Note: the PDK is modified. The flow below ran on IHP SG13G2 with a modified .lib file, in which the cells' delays, pin capacitances and power were randomly rescaled. The results are therefore not those of the original IHP SG13G2. The other PDK files (.lef, .gds, wire RC) are unchanged.

File: src/rtl/cache_refill_unit.sv
// Cache line refill engine: fetches a 16-byte line byte by byte,
// picks the victim way from a per-set LRU bit and presents the fill.
module cache_refill_unit (
    input  logic         clk,
    input  logic         rst,
    input  logic         miss_req,
    input  logic [11:0]  miss_addr,
    input  logic         hit_valid,
    input  logic [2:0]   hit_set,
    input  logic         hit_way,
    output logic         mem_rd,
    output logic [11:0]  mem_addr,
    input  logic [7:0]   mem_data,
    output logic         busy,
    output logic         fill_valid,
    output logic [127:0] fill_line,
    output logic [4:0]   fill_tag,
    output logic [2:0]   fill_set,
    output logic         fill_way
);

    localparam logic [1:0] IDLE  = 2'd0;
    localparam logic [1:0] FETCH = 2'd1;
    localparam logic [1:0] DRAIN = 2'd2;
    localparam logic [1:0] DONE  = 2'd3;

    logic [1:0]   state_q, state_d;
    logic [3:0]   beat_q, beat_d;
    logic [7:0]   line_addr_q, line_addr_d;
    logic [127:0] line_q, line_d;
    logic         victim_q, victim_d;
    logic [7:0]   lru_q, lru_d;
    logic [127:0] fill_line_q, fill_line_d;
    logic [4:0]   fill_tag_q, fill_tag_d;
    logic [2:0]   fill_set_q, fill_set_d;
    logic         fill_way_q, fill_way_d;
    logic [3:0]   prev_beat;

    // Read data lags the strobe by one cycle, so capture the previous beat.
    assign prev_beat  = beat_q - 4'd1;

    assign mem_rd     = (state_q == FETCH);
    assign mem_addr   = mem_rd ? {line_addr_q, beat_q} : 12'h000;
    assign busy       = (state_q != IDLE);
    assign fill_valid = (state_q == DONE);
    assign fill_line  = fill_line_q;
    assign fill_tag   = fill_tag_q;
    assign fill_set   = fill_set_q;
    assign fill_way   = fill_way_q;

    // Next-state logic for the refill FSM, line assembly and LRU bits.
    always_comb begin
        state_d     = state_q;
        beat_d      = beat_q;
        line_addr_d = line_addr_q;
        line_d      = line_q;
        victim_d    = victim_q;
        lru_d       = lru_q;
        fill_line_d = fill_line_q;
        fill_tag_d  = fill_tag_q;
        fill_set_d  = fill_set_q;
        fill_way_d  = fill_way_q;

        if (hit_valid) begin
            lru_d[hit_set] = hit_way;
        end

        unique case (state_q)
            IDLE: begin
                if (miss_req) begin
                    line_addr_d = miss_addr[11:4];
                    victim_d    = ~lru_q[miss_addr[6:4]];
                    line_d      = '0;
                    beat_d      = 4'd0;
                    state_d     = FETCH;
                end
            end
            FETCH: begin
                if (beat_q != 4'd0) begin
                    line_d[{prev_beat, 3'b000} +: 8] = mem_data;
                end
                beat_d = beat_q + 4'd1;
                if (beat_q == 4'd15) begin
                    state_d = DRAIN;
                end
            end
            DRAIN: begin
                line_d[127:120] = mem_data;
                fill_line_d     = line_d;
                fill_tag_d      = line_addr_q[7:3];
                fill_set_d      = line_addr_q[2:0];
                fill_way_d      = victim_q;
                state_d         = DONE;
            end
            DONE: begin
                // The fill overrides a same-cycle hit on the same set.
                lru_d[fill_set_q] = fill_way_q;
                state_d           = IDLE;
            end
            default: begin
                state_d = IDLE;
            end
        endcase
    end

    // State registers with synchronous reset.
    always_ff @(posedge clk) begin
        if (rst) begin
            state_q     <= IDLE;
            beat_q      <= 4'd0;
            line_addr_q <= 8'd0;
            line_q      <= '0;
            victim_q    <= 1'b0;
            lru_q       <= 8'h00;
            fill_line_q <= '0;
            fill_tag_q  <= 5'd0;
            fill_set_q  <= 3'd0;
            fill_way_q  <= 1'b0;
        end else begin
            state_q     <= state_d;
            beat_q      <= beat_d;
            line_addr_q <= line_addr_d;
            line_q      <= line_d;
            victim_q    <= victim_d;
            lru_q       <= lru_d;
            fill_line_q <= fill_line_d;
            fill_tag_q  <= fill_tag_d;
            fill_set_q  <= fill_set_d;
            fill_way_q  <= fill_way_d;
        end
    end

endmodule

File: config.mk
export PLATFORM = ihp-sg13g2
export DESIGN_NAME = cache_refill_unit
export DESIGN_NICKNAME = d
export VERILOG_FILES = /design/src/rtl/cache_refill_unit.sv
export SDC_FILE = /design/constraint.sdc
export NUM_CORES = 1
export LEC_CHECK = 0
export BUFFER_PORTS_ARGS = -buffer_cell sg13g2_buf_2
export CAP_MARGIN = 20
export CORE_MARGIN = 24
export CORE_UTILIZATION = 30
export CTS_BUF_LIST = sg13g2_buf_4 sg13g2_buf_8
export DETAILED_ROUTE_END_ITERATION = 6
export LIB_FILES = /design/modified/sg13g2_stdcell_typ_1p20V_25C.lib
export PLACE_DENSITY = 0.48
export SYNTH_ARGS = -nofsm -noshare
export SYNTH_HDL_FRONTEND = slang
export SYNTH_SLANG_ARGS = --single-unit
File: constraint.sdc
create_clock -name clk -period 3 [get_ports clk]
set_input_delay 0.3 -clock clk [delete_from_list [all_inputs] [get_ports clk]]
set_output_delay 0.3 -clock clk [all_outputs]
set_load 0.005 [all_outputs]
File: ihp-sg13g2_excerpts/config.mk
# Some lines of ihp-sg13g2/config.mk
# The design's config.mk overrides what is set with ?=.
export DONT_USE_CELLS += \
sg13g2_lgcp_1 \
sg13g2_sighold \
sg13g2_slgcp_1 \
sg13g2_dfrbp_2
export IO_PLACER_V ?= Metal2
export IO_PLACER_H ?= Metal3
export MIN_ROUTING_LAYER    ?= Metal2
export MAX_ROUTING_LAYER    ?= Metal5
File: ihp-sg13g2_excerpts/tech.lef
# Some lines of ihp-sg13g2/lef/sg13g2_tech.lef
LAYER Metal1
  TYPE ROUTING ;
  DIRECTION HORIZONTAL ;
  PITCH 0.42 ;
  WIDTH 0.16 ;
END Metal1
LAYER Metal2
  TYPE ROUTING ;
  DIRECTION VERTICAL ;
  PITCH 0.48 ;
  WIDTH 0.20 ;
END Metal2
LAYER Metal3
  TYPE ROUTING ;
  DIRECTION HORIZONTAL ;
  PITCH 0.42 ;
  WIDTH 0.20 ;
END Metal3
LAYER Metal4
  TYPE ROUTING ;
  DIRECTION VERTICAL ;
  PITCH 0.48 ;
  WIDTH 0.20 ;
END Metal4
LAYER Metal5
  TYPE ROUTING ;
  DIRECTION HORIZONTAL ;
  PITCH 0.42 ;
  WIDTH 0.20 ;
END Metal5
# Some lines of ihp-sg13g2/lef/sg13g2_stdcell.lef
SITE CoreSite
  CLASS CORE ;
  SIZE 0.48 BY 3.78 ;
END CoreSite
File: ihp-sg13g2_excerpts/setRC.tcl
# Some lines of ihp-sg13g2/setRC.tcl
# Resistance in kohm and capacitance in pF, per um of wire. Final timing uses extracted values instead.
set_layer_rc -layer Metal2 -resistance 2.53519E-03 -capacitance 1.69121E-04
set_layer_rc -layer Metal3 -resistance 1.54329E-03 -capacitance 1.82832E-04
set_layer_rc -layer Metal4 -resistance 6.31424E-04 -capacitance 1.66454E-04
set_layer_rc -layer Metal5 -resistance 6.84051E-04 -capacitance 8.57431E-05
set_wire_rc -signal -resistance 2.07259E-03 -capacitance 1.73072E-04
set_wire_rc -clock -resistance 2.48603E-03 -capacitance 1.44812E-04
File: ihp-sg13g2_excerpts/modified/cells.lib
/* Modified .lib (not the original IHP SG13G2 values) */
/* Excerpt of the modified library that the flow read. It holds, for a selection of cell families,
   the type with the most instances after synthesis. It also covers part of the worst setup path
   after layout. Delay tables are given for some arcs of that path, cut to the rows and columns near
   its slews and loads. The other tables are samples, cut to their first index points. Everything
   else is left out. */
/* /design/modified/sg13g2_stdcell_typ_1p20V_25C.lib (modified) */
library (sg13g2_stdcell_typ_1p20V_25C) {
  delay_model : table_lookup;
  capacitive_load_unit (1,pf);
  leakage_power_unit : "1pW";
  time_unit : "1ns";
  voltage_unit : "1V";
  input_threshold_pct_fall : 50;
  input_threshold_pct_rise : 50;
  nom_voltage : 1.2;
  output_threshold_pct_fall : 50;
  output_threshold_pct_rise : 50;
  slew_lower_threshold_pct_fall : 20;
  slew_lower_threshold_pct_rise : 20;
  slew_upper_threshold_pct_fall : 80;
  slew_upper_threshold_pct_rise : 80;
  power_lut_template (POWER_7x7ds1) {
    variable_1 : input_transition_time;
    variable_2 : total_output_net_capacitance;
  }
  lu_table_template (TIMING_DELAY_7x7ds1) {
    variable_1 : input_net_transition;
    variable_2 : total_output_net_capacitance;
  }
  power_lut_template (passive_POWER_7x1ds1) {
    variable_1 : input_transition_time;
  }
  cell (sg13g2_a21oi_1) {
    area : 9.072;
    cell_leakage_power : 172.86;
    pin (Y) {
      direction : "output";
      function : "!((A1*A2)+B1)";
      max_capacitance : 0.3;
      timing () {
        related_pin : "A1";
        timing_sense : negative_unate;
        timing_type : combinational;
        cell_rise (TIMING_DELAY_7x7ds1) {
          index_1 ("0.0186, 0.0966");
          index_2 ("0.001, 0.0234");
          values ( \
            "0.0379973, 0.144749", \
            "0.0588447, 0.171041" \
          );
        }
      }
      internal_power () {
        related_pin : "B1";
        rise_power (POWER_7x7ds1) {
          index_1 ("0.0186, 0.0966, 0.174");
          index_2 ("0.001, 0.0234");
          values ( \
            "0.0014772, 0.00177194", \
            "0.00143805, 0.00160801", \
            "0.00153949, 0.00155758" \
          );
        }
      }
    }
    pin (A1) {
      direction : "input";
      capacitance : 0.00337559;
      rise_capacitance : 0.00334423;
      fall_capacitance : 0.00340695;
    }
    pin (A2) {
      direction : "input";
      capacitance : 0.00341543;
      rise_capacitance : 0.00346732;
      fall_capacitance : 0.00336354;
    }
    pin (B1) {
      direction : "input";
      capacitance : 0.00322368;
      rise_capacitance : 0.00330266;
      fall_capacitance : 0.00314472;
    }
  }
  cell (sg13g2_and2_1) {
    area : 9.072;
    cell_leakage_power : 228.433;
    pin (X) {
      direction : "output";
      function : "(A*B)";
      max_capacitance : 0.3;
      timing () {
        related_pin : "B";
        timing_sense : positive_unate;
        timing_type : combinational;
        cell_rise (TIMING_DELAY_7x7ds1) {
          index_1 ("0.174, 0.3294, 0.6408");
          index_2 ("0.001, 0.0234, 0.039");
          values ( \
            "0.086002, 0.135583, 0.166175", \
            "0.107285, 0.158633, 0.18917", \
            "0.136427, 0.19319, 0.223401" \
          );
        }
      }
    }
    pin (A) {
      direction : "input";
      capacitance : 0.00348331;
      rise_capacitance : 0.00348579;
      fall_capacitance : 0.00348081;
    }
    pin (B) {
      direction : "input";
      capacitance : 0.00347448;
      rise_capacitance : 0.00354762;
      fall_capacitance : 0.00340135;
    }
  }
  cell (sg13g2_buf_1) {
    area : 7.2576;
    pin (X) {
      direction : "output";
      function : "A";
      max_capacitance : 0.3;
      timing () {
        related_pin : "A";
        timing_sense : positive_unate;
        timing_type : combinational;
        cell_rise (TIMING_DELAY_7x7ds1) {
          index_1 ("0.0186, 0.0966, 0.174, 0.3294");
          index_2 ("0.039, 0.0648, 0.108");
          values ( \
            "0.166836, 0.24236, 0.368517", \
            "0.202519, 0.277925, 0.404275", \
            "0.22506, 0.300593, 0.426775", \
            "0.258495, 0.333687, 0.45972" \
          );
        }
      }
    }
    pin (A) {
      direction : "input";
      capacitance : 0.00285187;
      rise_capacitance : 0.00288884;
      fall_capacitance : 0.0028149;
    }
  }
  cell (sg13g2_buf_2) {
    area : 9.072;
    cell_leakage_power : 223.3;
    pin (X) {
      direction : "output";
      function : "A";
      max_capacitance : 0.6;
      timing () {
        related_pin : "A";
        timing_sense : positive_unate;
        timing_type : combinational;
        cell_rise (TIMING_DELAY_7x7ds1) {
          index_1 ("0.0186, 0.0966");
          index_2 ("0.001, 0.0468, 0.078");
          values ( \
            "0.0588717, 0.132512, 0.178465", \
            "0.0981838, 0.172959, 0.218862" \
          );
        }
      }
    }
    pin (A) {
      direction : "input";
      capacitance : 0.00330027;
      rise_capacitance : 0.00335538;
      fall_capacitance : 0.00324516;
    }
  }
  cell (sg13g2_dfrbpq_1) {
    area : 48.9888;
    cell_leakage_power : 1097.61;
    pin (Q) {
      direction : "output";
      function : "IQ";
      max_capacitance : 0.3;
      timing () {
        related_pin : "CLK";
        timing_sense : non_unate;
        timing_type : rising_edge;
        cell_fall (TIMING_DELAY_7x7ds1) {
          index_1 ("0.0186, 0.0966, 0.174");
          index_2 ("0.001, 0.0234, 0.039");
          values ( \
            "0.141942, 0.192389, 0.224233", \
            "0.176542, 0.227105, 0.259075", \
            "0.199803, 0.250338, 0.282273" \
          );
        }
      }
    }
    pin (CLK) {
      direction : "input";
      capacitance : 0.00271429;
      rise_capacitance : 0.00290996;
      fall_capacitance : 0.002486;
      internal_power () {
        rise_power (passive_POWER_7x1ds1) {
          index_1 ("0.0186, 0.0966, 0.174");
          values ( \
            "0.0127038, 0.0122596, 0.0122899" \
          );
        }
      }
    }
    pin (D) {
      direction : "input";
      capacitance : 0.00139123;
      rise_capacitance : 0.00138134;
      fall_capacitance : 0.00140113;
    }
    pin (RESET_B) {
      direction : "input";
      capacitance : 0.00498493;
      rise_capacitance : 0.00499466;
      fall_capacitance : 0.00497681;
    }
    ff (IQ,IQN) {
      clear : "RESET_B'";
      clocked_on : "CLK";
      next_state : "D";
    }
  }
  cell (sg13g2_inv_1) {
    area : 5.4432;
    cell_leakage_power : 120.336;
    pin (Y) {
      direction : "output";
      function : "!(A)";
      max_capacitance : 0.3;
    }
    pin (A) {
      direction : "input";
      capacitance : 0.00324022;
      rise_capacitance : 0.0032987;
      fall_capacitance : 0.00318175;
    }
  }
  cell (sg13g2_inv_2) {
    area : 7.2576;
    pin (Y) {
      direction : "output";
      function : "!(A)";
      max_capacitance : 0.6;
      timing () {
        related_pin : "A";
        timing_sense : negative_unate;
        timing_type : combinational;
        cell_rise (TIMING_DELAY_7x7ds1) {
          index_1 ("0.0966, 0.174, 0.3294, 0.6408");
          index_2 ("0.001, 0.0468");
          values ( \
            "0.0343368, 0.12925", \
            "0.042153, 0.163307", \
            "0.0514838, 0.216329", \
            "0.0619785, 0.292799" \
          );
        }
      }
    }
    pin (A) {
      direction : "input";
      capacitance : 0.00641261;
      rise_capacitance : 0.00652733;
      fall_capacitance : 0.00629789;
    }
  }
  cell (sg13g2_mux4_1) {
    area : 38.1024;
    cell_leakage_power : 669.564;
    pin (X) {
      direction : "output";
      function : "(A0*(!S0*!S1))+(A1*(S0*!S1))+(A2*(!S0*S1))+(A3*(S0*S1))";
      max_capacitance : 0.3;
      timing () {
        related_pin : "A0";
        timing_sense : positive_unate;
        timing_type : combinational;
        cell_rise (TIMING_DELAY_7x7ds1) {
          index_1 ("0.0186, 0.0966");
          index_2 ("0.001, 0.0234, 0.039");
          values ( \
            "0.0921203, 0.145507, 0.175635", \
            "0.114199, 0.167676, 0.197815" \
          );
        }
      }
    }
    pin (A0) {
      direction : "input";
      capacitance : 0.00322758;
      rise_capacitance : 0.00327802;
      fall_capacitance : 0.00317715;
    }
    pin (A1) {
      direction : "input";
      capacitance : 0.0032013;
      rise_capacitance : 0.00324864;
      fall_capacitance : 0.00315397;
    }
    pin (A2) {
      direction : "input";
      capacitance : 0.00322602;
      rise_capacitance : 0.00327445;
      fall_capacitance : 0.00317759;
    }
    pin (A3) {
      direction : "input";
      capacitance : 0.00329766;
      rise_capacitance : 0.00334473;
      fall_capacitance : 0.00325058;
    }
    pin (S0) {
      direction : "input";
      capacitance : 0.00956858;
      rise_capacitance : 0.0114036;
      fall_capacitance : 0.0077336;
    }
    pin (S1) {
      direction : "input";
      capacitance : 0.00582094;
      rise_capacitance : 0.00588503;
      fall_capacitance : 0.00575685;
    }
  }
  cell (sg13g2_nand2_1) {
    area : 7.2576;
    cell_leakage_power : 151.117;
    pin (Y) {
      direction : "output";
      function : "!(A*B)";
      max_capacitance : 0.3;
      internal_power () {
        related_pin : "B";
        rise_power (POWER_7x7ds1) {
          index_1 ("0.0186, 0.0966");
          index_2 ("0.001, 0.0234, 0.039");
          values ( \
            "0.00147698, 0.00158869, 0.00157", \
            "0.00136147, 0.00148561, 0.00148955" \
          );
        }
      }
    }
    pin (A) {
      direction : "input";
      capacitance : 0.00406916;
      rise_capacitance : 0.00412797;
      fall_capacitance : 0.00401035;
    }
    pin (B) {
      direction : "input";
      capacitance : 0.00419915;
      rise_capacitance : 0.0043654;
      fall_capacitance : 0.00403288;
    }
  }
  cell (sg13g2_nand2b_1) {
    area : 9.072;
    pin (Y) {
      direction : "output";
      function : "!(!A_N*B)";
      max_capacitance : 0.3;
      timing () {
        related_pin : "A_N";
        timing_sense : positive_unate;
        timing_type : combinational;
        cell_fall (TIMING_DELAY_7x7ds1) {
          index_1 ("0.0966, 0.174");
          index_2 ("0.0234, 0.039, 0.0648");
          values ( \
            "0.214465, 0.286406, 0.40501", \
            "0.237178, 0.309121, 0.427782" \
          );
        }
      }
    }
    pin (A_N) {
      direction : "input";
      capacitance : 0.00316147;
      rise_capacitance : 0.00320366;
      fall_capacitance : 0.00311929;
    }
    pin (B) {
      direction : "input";
      capacitance : 0.00426577;
      rise_capacitance : 0.00443263;
      fall_capacitance : 0.00409893;
    }
  }
  cell (sg13g2_nor2_1) {
    area : 7.2576;
    cell_leakage_power : 121.898;
    pin (Y) {
      direction : "output";
      function : "!(A+B)";
      max_capacitance : 0.3;
      timing () {
        related_pin : "A";
        timing_sense : negative_unate;
        timing_type : combinational;
        cell_rise (TIMING_DELAY_7x7ds1) {
          index_1 ("0.0186, 0.0966, 0.174");
          index_2 ("0.001, 0.0234, 0.039");
          values ( \
            "0.0398505, 0.164271, 0.249561", \
            "0.0623301, 0.193838, 0.279415", \
            "0.0745446, 0.219636, 0.306305" \
          );
        }
      }
    }
    pin (A) {
      direction : "input";
      capacitance : 0.00428736;
      rise_capacitance : 0.00424717;
      fall_capacitance : 0.00432754;
    }
    pin (B) {
      direction : "input";
      capacitance : 0.00411587;
      rise_capacitance : 0.00421981;
      fall_capacitance : 0.00401193;
    }
  }
  cell (sg13g2_o21ai_1) {
    area : 9.072;
    cell_leakage_power : 165.898;
    pin (Y) {
      direction : "output";
      function : "!((A1+A2)*B1)";
      max_capacitance : 0.3;
      timing () {
        related_pin : "A1";
        timing_sense : negative_unate;
        timing_type : combinational;
        cell_rise (TIMING_DELAY_7x7ds1) {
          index_1 ("0.0186, 0.0966");
          index_2 ("0.001, 0.0234, 0.039");
          values ( \
            "0.0695152, 0.232572, 0.344223", \
            "0.0991622, 0.266273, 0.378219" \
          );
        }
      }
    }
    pin (A1) {
      direction : "input";
      capacitance : 0.00414701;
      rise_capacitance : 0.00426094;
      fall_capacitance : 0.00403307;
    }
    pin (A2) {
      direction : "input";
      capacitance : 0.00410894;
      rise_capacitance : 0.00433887;
      fall_capacitance : 0.003879;
    }
    pin (B1) {
      direction : "input";
      capacitance : 0.00394784;
      rise_capacitance : 0.00405853;
      fall_capacitance : 0.00383716;
    }
  }
  cell (sg13g2_or3_1) {
    area : 12.7008;
    cell_leakage_power : 207.269;
    pin (X) {
      direction : "output";
      function : "(A+B+C)";
      max_capacitance : 0.3;
      timing () {
        related_pin : "A";
        timing_sense : positive_unate;
        timing_type : combinational;
        cell_rise (TIMING_DELAY_7x7ds1) {
          index_1 ("0.0186, 0.0966");
          index_2 ("0.001, 0.0234, 0.039");
          values ( \
            "0.0626197, 0.128231, 0.17063", \
            "0.102279, 0.168273, 0.210633" \
          );
        }
      }
    }
    pin (A) {
      direction : "input";
      capacitance : 0.00376163;
      rise_capacitance : 0.00377697;
      fall_capacitance : 0.00374631;
    }
    pin (B) {
      direction : "input";
      capacitance : 0.00366506;
      rise_capacitance : 0.00371835;
      fall_capacitance : 0.00361178;
    }
    pin (C) {
      direction : "input";
      capacitance : 0.00348447;
      rise_capacitance : 0.00362412;
      fall_capacitance : 0.00334483;
    }
  }
  cell (sg13g2_tiehi) {
    area : 7.2576;
    cell_leakage_power : 95.2284;
    pin (L_HI) {
      direction : "output";
      function : "1";
    }
  }
}
(results with the modified .lib)
Word level (Yosys, flattened, before mapping):

Cells that the tools add are included.

* bits of input ports: 28
* bits in registers: 288
* output and inout bits: 152
* word-level logic and storage cells: 62

* shifts and indexed selects: 2
* add/sub/neg operators: 3
* multiplexer cells: 21
* $lt $le $gt $ge: 5
* eq/ne operators: 7
* bitwise operators: 1
* reductions and logical operators: 12

Operators with widths (number)
* 128-bit two-way mux: 2
* 120-bit case mux with 2 select lines: 1
* 128-bit bitwise mux: 1
* 8-bit by 9-bit variable shift with 128-bit output (first input constant): 1
* 8-bit by 9-bit variable part select with 128-bit output: 1
* 8-bit case mux with 3 select lines: 1
* 8-bit bitwise mux: 2
* 8-bit two-way mux: 2
* 3-bit by 4-bit < comparator with 1-bit output (second input constant): 3
* 12-bit two-way mux: 1
* 7-bit negator with 9-bit output: 1
* 2-bit case mux with 4 select lines: 1
* 4-bit case mux with 2 select lines: 1
* 1-bit demux with 3-bit select: 2
* 3-bit by 1-bit >= comparator with 1-bit output (second input constant): 2
* 2-bit AND reduction: 3
* 3-bit AND reduction: 2
* 4-bit by 1-bit adder with 4-bit output (second input constant): 1
* 2-bit == test (second input constant): 2
* 4-bit == test (second input constant): 1
* 2-bit two-way mux: 2
* 4-bit two-way mux: 1
* 2-bit by 1-bit inequality test with 1-bit output (second input constant): 2
* 2-bit nonzero test: 2
* other kinds (10): 13

Depth between registers and ports, before layout:

* depth after elaboration: 8
* depth in mapped cells: 8
* depth with buffers taken out: 5

Worst setup path before layout:

OpenSTA, ideal clock, no wires.

* path kind: register to output
* from: reg state_q[1]
* to: out mem_addr[0]
* stages on the path, launching flop included: 8
* data required time: 2700 ps
* buffers on the path: 4
* data arrival time: 847 ps
* path slack: 1853 ps
* path through: dfrbpq_1 buf_8 nand2b_1 buf_4 inv_2 buf_4 buf_2 and2_1

* longest elaborated chain between the ends: 2

Ends and longest elaborated chain
* start: declaration: RTL line 27 `logic [1:0] state_q, state_d;`
* start signal: assignment: RTL line 120 `state_q <= state_d;`
* 2-bit by 1-bit == test with 1-bit output: RTL line 42 `assign mem_rd = (state_q == FETCH);`
* via mem_rd: RTL line 11 `output logic mem_rd,`
* 12-bit two-way mux: RTL line 43 `assign mem_addr = mem_rd ? {line_addr_q, beat_q} : 12'h000;`
* end: declaration: RTL line 12 `output logic [11:0] mem_addr,`

The timed path passes the listed nets, and every way through them passes these cells.

Worst setup path in the final report:

* from: reg state_q[1]
* to: out mem_addr[4]

* longest elaborated chain between the ends: 2

Ends and longest elaborated chain (RTL line)
* 2-bit by 1-bit == test with 1-bit output: 42
* 12-bit two-way mux: 43

Every way passes these cells.

The excerpt's cells in the synthesized netlist:

Cells by type
* nand2_1: number 336, total area 2438.6 µm²
* dfrbpq_1: number 280, total area 13716.9 µm²
* a21oi_1: number 161, total area 1460.6 µm²
* nor2_1: number 82, total area 595.1 µm²
* nand2b_1: number 66, total area 598.8 µm²
* o21ai_1: number 62, total area 562.5 µm²
* buf_2: number 46, total area 417.3 µm²
* buf_1: number 39, total area 283.0 µm²
* and2_1: number 20, total area 181.4 µm²
* inv_1: number 12, total area 65.3 µm²
* or3_1: number 3, total area 38.1 µm²
* mux4_1: number 2, total area 76.2 µm²
* inv_2: number 2, total area 14.5 µm²
* tiehi: number 1, total area 7.3 µm²
* other types (20): number 189, total area 2344.2 µm²
* total: number 1301, total area 22799.7 µm²

Cell delays on the worst setup path of the routed design:

Loads are pin plus wire capacitance. Wire resistance can move a delay away from a plain table lookup.

* path kind: register to output
* launch clock arrival: 0.3393 ns

Arcs
* dfrbpq_1: arc CLK to Q, transitions rise to fall, input wire delay 0.0000 ns, input transition 0.0386 ns, fanout 7, output load 0.0385 pF, cell delay 0.2320 ns
* nand2b_1: arc A_N to Y, transitions fall to fall, input wire delay 0.0002 ns, input transition 0.1131 ns, fanout 6, output load 0.0460 pF, cell delay 0.3229 ns
* inv_2: arc A to Y, transitions fall to rise, input wire delay 0.0001 ns, input transition 0.2993 ns, fanout 5, output load 0.0285 pF, cell delay 0.1433 ns
* buf_1: arc A to X, transitions rise to rise, input wire delay 0.0001 ns, input transition 0.1228 ns, fanout 7, output load 0.0441 pF, cell delay 0.2245 ns
* buf_1: arc A to X, transitions rise to rise, input wire delay 0.0015 ns, input transition 0.1941 ns, fanout 8, output load 0.0439 pF, cell delay 0.2431 ns
* and2_1: arc B to X, transitions rise to rise, input wire delay 0.0005 ns, input transition 0.1936 ns, fanout 1, output load 0.0058 pF, cell delay 0.0993 ns
* buf_2: arc A to X, transitions rise to rise, input wire delay 0.0000 ns, input transition 0.0279 ns, fanout 1, output load 0.0146 pF, cell delay 0.0853 ns

* data arrival time: 1.6926 ns
* data required time: 2.7000 ns
* path slack: 1.0074 ns

(results with the modified .lib)
==> qor.txt <==
Synth Instances - 1,301
Seq cells post-synth - 280
Final period util - 0.664
Chip Height - 324 um
P_leak - 5060 nW
Seq/Total Area, Yosys - 0.602
Die W - 324 um
clock slew at reported path FFs - 40 ps
std cell rows - 72
Post-Route Skew - 12.5 ps
Worst slew margin - 0.711
Placed Area - 26,300 um^2
Remaining DRCs - 0
DR pass1 iterations - 4
total clock sinks - 280
CP cell instances - nand2b_1, inv_2, buf_1, buf_1, and2_1, buf_2
area share of the largest cell type after synthesis - 0.602
number of port buffers - 175
grt total ovfl - 0
die area - 105,000 um^2
Crit Path Max Fanout - 8
# setup viols final - 0
CTS buffer count - 44
CP Data Required Time - 2700 ps
Pins Over Slew Limit - 0
Top delay family on crit path - buffers and inverters
min cycle time layout - 1990 ps
Peak VDD IR - 12,000 uV
Design Area, Final - 27,400 um^2
tightest hold margin - 131 ps
top cells by area, synth - dfrbpq_1 60%, nand2_1 11%, a21oi_1 6.4%
post-synth cell types - 34
dpl hpwl - 40.3 mm
CTS Hold Bufs - 0
post-route ant nets - 0
number of top-level pins - 180
area of the core - 75,000 um^2
TritonCTS clock tree - built
nets - 1,839
Pwr Density - 308 nW/um^2
clock tree root buffer cell - buf_8
CP max stage delay - 320 ps
Synth warnings - 1
All-Layer GR Usage - 0.0654
RSZ-0062 raised after global routing - false
max_cap viols - 0
Setup TNS - 0 ps
Wirelength per Cell - 28.7 um
vias post-DR - 9,657
Clock Latency Late Sink - 340 ps
Fill cells - 4,859
Fin. Hold Viols - 0
Clock Path Buffers - 3
area share of xor/xnor cells in the synthesized design - 0
DR vias/cell - 5.32
H-tree Lvls - 3
max-fanout violation count - 0
DR iter-0 viols - 344
Setup crit end kind - output port
mux cell area share after synthesis - 0.00493
Metal4 WL post-DR - 551 um
Mapped Area - 22,800 um^2
CP most frequent cell - buf_1
CP bufs+invs - 4
n_taps - 0
worst min-delay path class - primary input to flop
utilization after layout - 0.366
initial core utilization - 0.304
Ant. Diodes - 0
largest family of logic cells by synthesized area - simple AND/OR/NAND/NOR gates
post-synth top area cell - dfrbpq_1
outcome - finished clean
Synth Area per Inst - 17.5 um^2
Setup Buffers After CTS - 0
RD Place Congestion - 0.501
Max Clock Freq - 502 MHz
first-pass GRT wire length - 77.7 mm
pin count of the biggest net entering global routing - 9
Setup crit start kind - flop
Metal3 Routed Length - 23.6 mm
compound-cell area share of the yosys netlist - 0.138
Metal2 wire length - 27.9 mm
crit path kind - flop to output port
Resized Gates After CTS - 0
Slew @ Worst Pin - 726 ps
CP max-delay cell - nand2b_1
share of cells above drive strength 1 - 0.141
Total Wirelength - 52.1 mm
initial antenna violation count - 0
simple-gate share of the synthesized area - 0.210
Syn-to-layout area delta - 20.3%
Primary FF master, synth - dfrbpq_1
Final Power - 8.46 mW
critical path arrival - 1690 ps
number of global-route vias before repair - 10,500
==> where the power goes <==
group	internal [mW]	switching, mW	total [mW]
Clock	1.35	1.02	2.37
Sequential	5.82	0.00710	5.83
Combinational	0.0577	0.200	0.258
==> tightest hold or removal path, stage by stage <==
cell	delay, ps
buf_2	60
nand2_1	40
a21oi_1	40
==> flip-flops by register name (all words and copies together) (netlist names) <==
name,cells
beat_q,4
fill_line,128
fill_set,3
fill_tag,5
fill_way,1
line_addr_q,8
line_q,120
lru_q,8
state_q,2
victim_q,1
==> kinds of logic (layout without fill, tap and decap cells) <==
logic type      after synthesis  count (layout)
other cells                   1             280
mux                           4               4
compound gates              310             310
flops                       280             280
buf+inv                     113             347
simple gates                593             593
==> synthesized netlist by cell type (7+ instances only) <==
master / n
buf_4: 9
and2_1: 20
nor2_1: 82
buf_2: 46
nor2b_1: 14
nand3b_1: 7
a21oi_1: 161
buf_1: 39
nand2b_1: 66
and3_1: 8
a21o_1: 72
dfrbpq_1: 280
nor3_1: 23
nand2_1: 336
a21oi_2: 10
o21ai_1: 62
inv_1: 12
nand3_1: 14
==> cells in the final DEF, fill, tap and decap left out, drive strengths merged <==
| master | n |
|---|---|
| a21o | 72 |
| nand3b | 7 |
| nor4 | 3 |
| or2 | 3 |
| a22oi | 1 |
| dfrbpq | 280 |
| nor2 | 83 |
| mux2 | 2 |
| inv | 14 |
| a221oi | 4 |
| nor2b | 15 |
| mux4 | 2 |
| tiehi | 280 |
| nand4 | 5 |
| nor3 | 28 |
| nand2b | 67 |
| and3 | 8 |
| buf | 333 |
| nand2 | 337 |
| a21oi | 171 |
| nand3 | 14 |
| and2 | 20 |
| or3 | 3 |
| o21ai | 62 |
==> final cells by class <==
| cell class | instances | area [um^2] | area share |
|---|---|---|---|
| Clock buffer | 49 | 1160 | 0.0421 |
| Timing Repair Buffer | 284 | 2390 | 0.0873 |
| Inverter | 14 | 79.8 | 0.00291 |
| Tie cell | 280 | 2030 | 0.0741 |
| Sequential cell | 280 | 13700 | 0.500 |
| Multi-Input combinational cell | 907 | 8050 | 0.293 |
==> metrics by stage <==
stage | setup slack [ps] | cells
floorplan | 1850 | 1580
global placement | 1150 | 1765
detailed placement | 1120 | 1765
CTS | 941 | 1814
global route | 774 | 1814
finish | 1010 | 1814
==> worst paths after layout <==
| check | from | end | slack [ps] | cells after the start |
|---|---|---|---|---|
| max | state_q[1]$_SDFFE_PP0P_ | mem_addr[4] | 1010 | 6 |
| min | miss_addr[10] | line_addr_q[6]$_SDFFE_PP0P_ | 130 | 3 |
| min reg2reg | line_q[84]$_SDFFE_PP0P_ | fill_line[84]$_SDFFE_PP0P_ | 270 | 2 |
| max reg2reg | state_q[1]$_SDFFE_PP0P_ | line_q[102]$_SDFFE_PP0P_ | 1070 | 6 |
==> layer usage <==
metal / part of all wire / global-route usage / vias to the layer above
Metal3: 0.45 / 0.107 / 57
Metal1: - / - / 5277
Metal2: 0.54 / 0.159 / 4323
Metal4: 0.011 / 0 / 0
Metal5: 0 / 0 / -
Power figures use the tool's default switching activity.
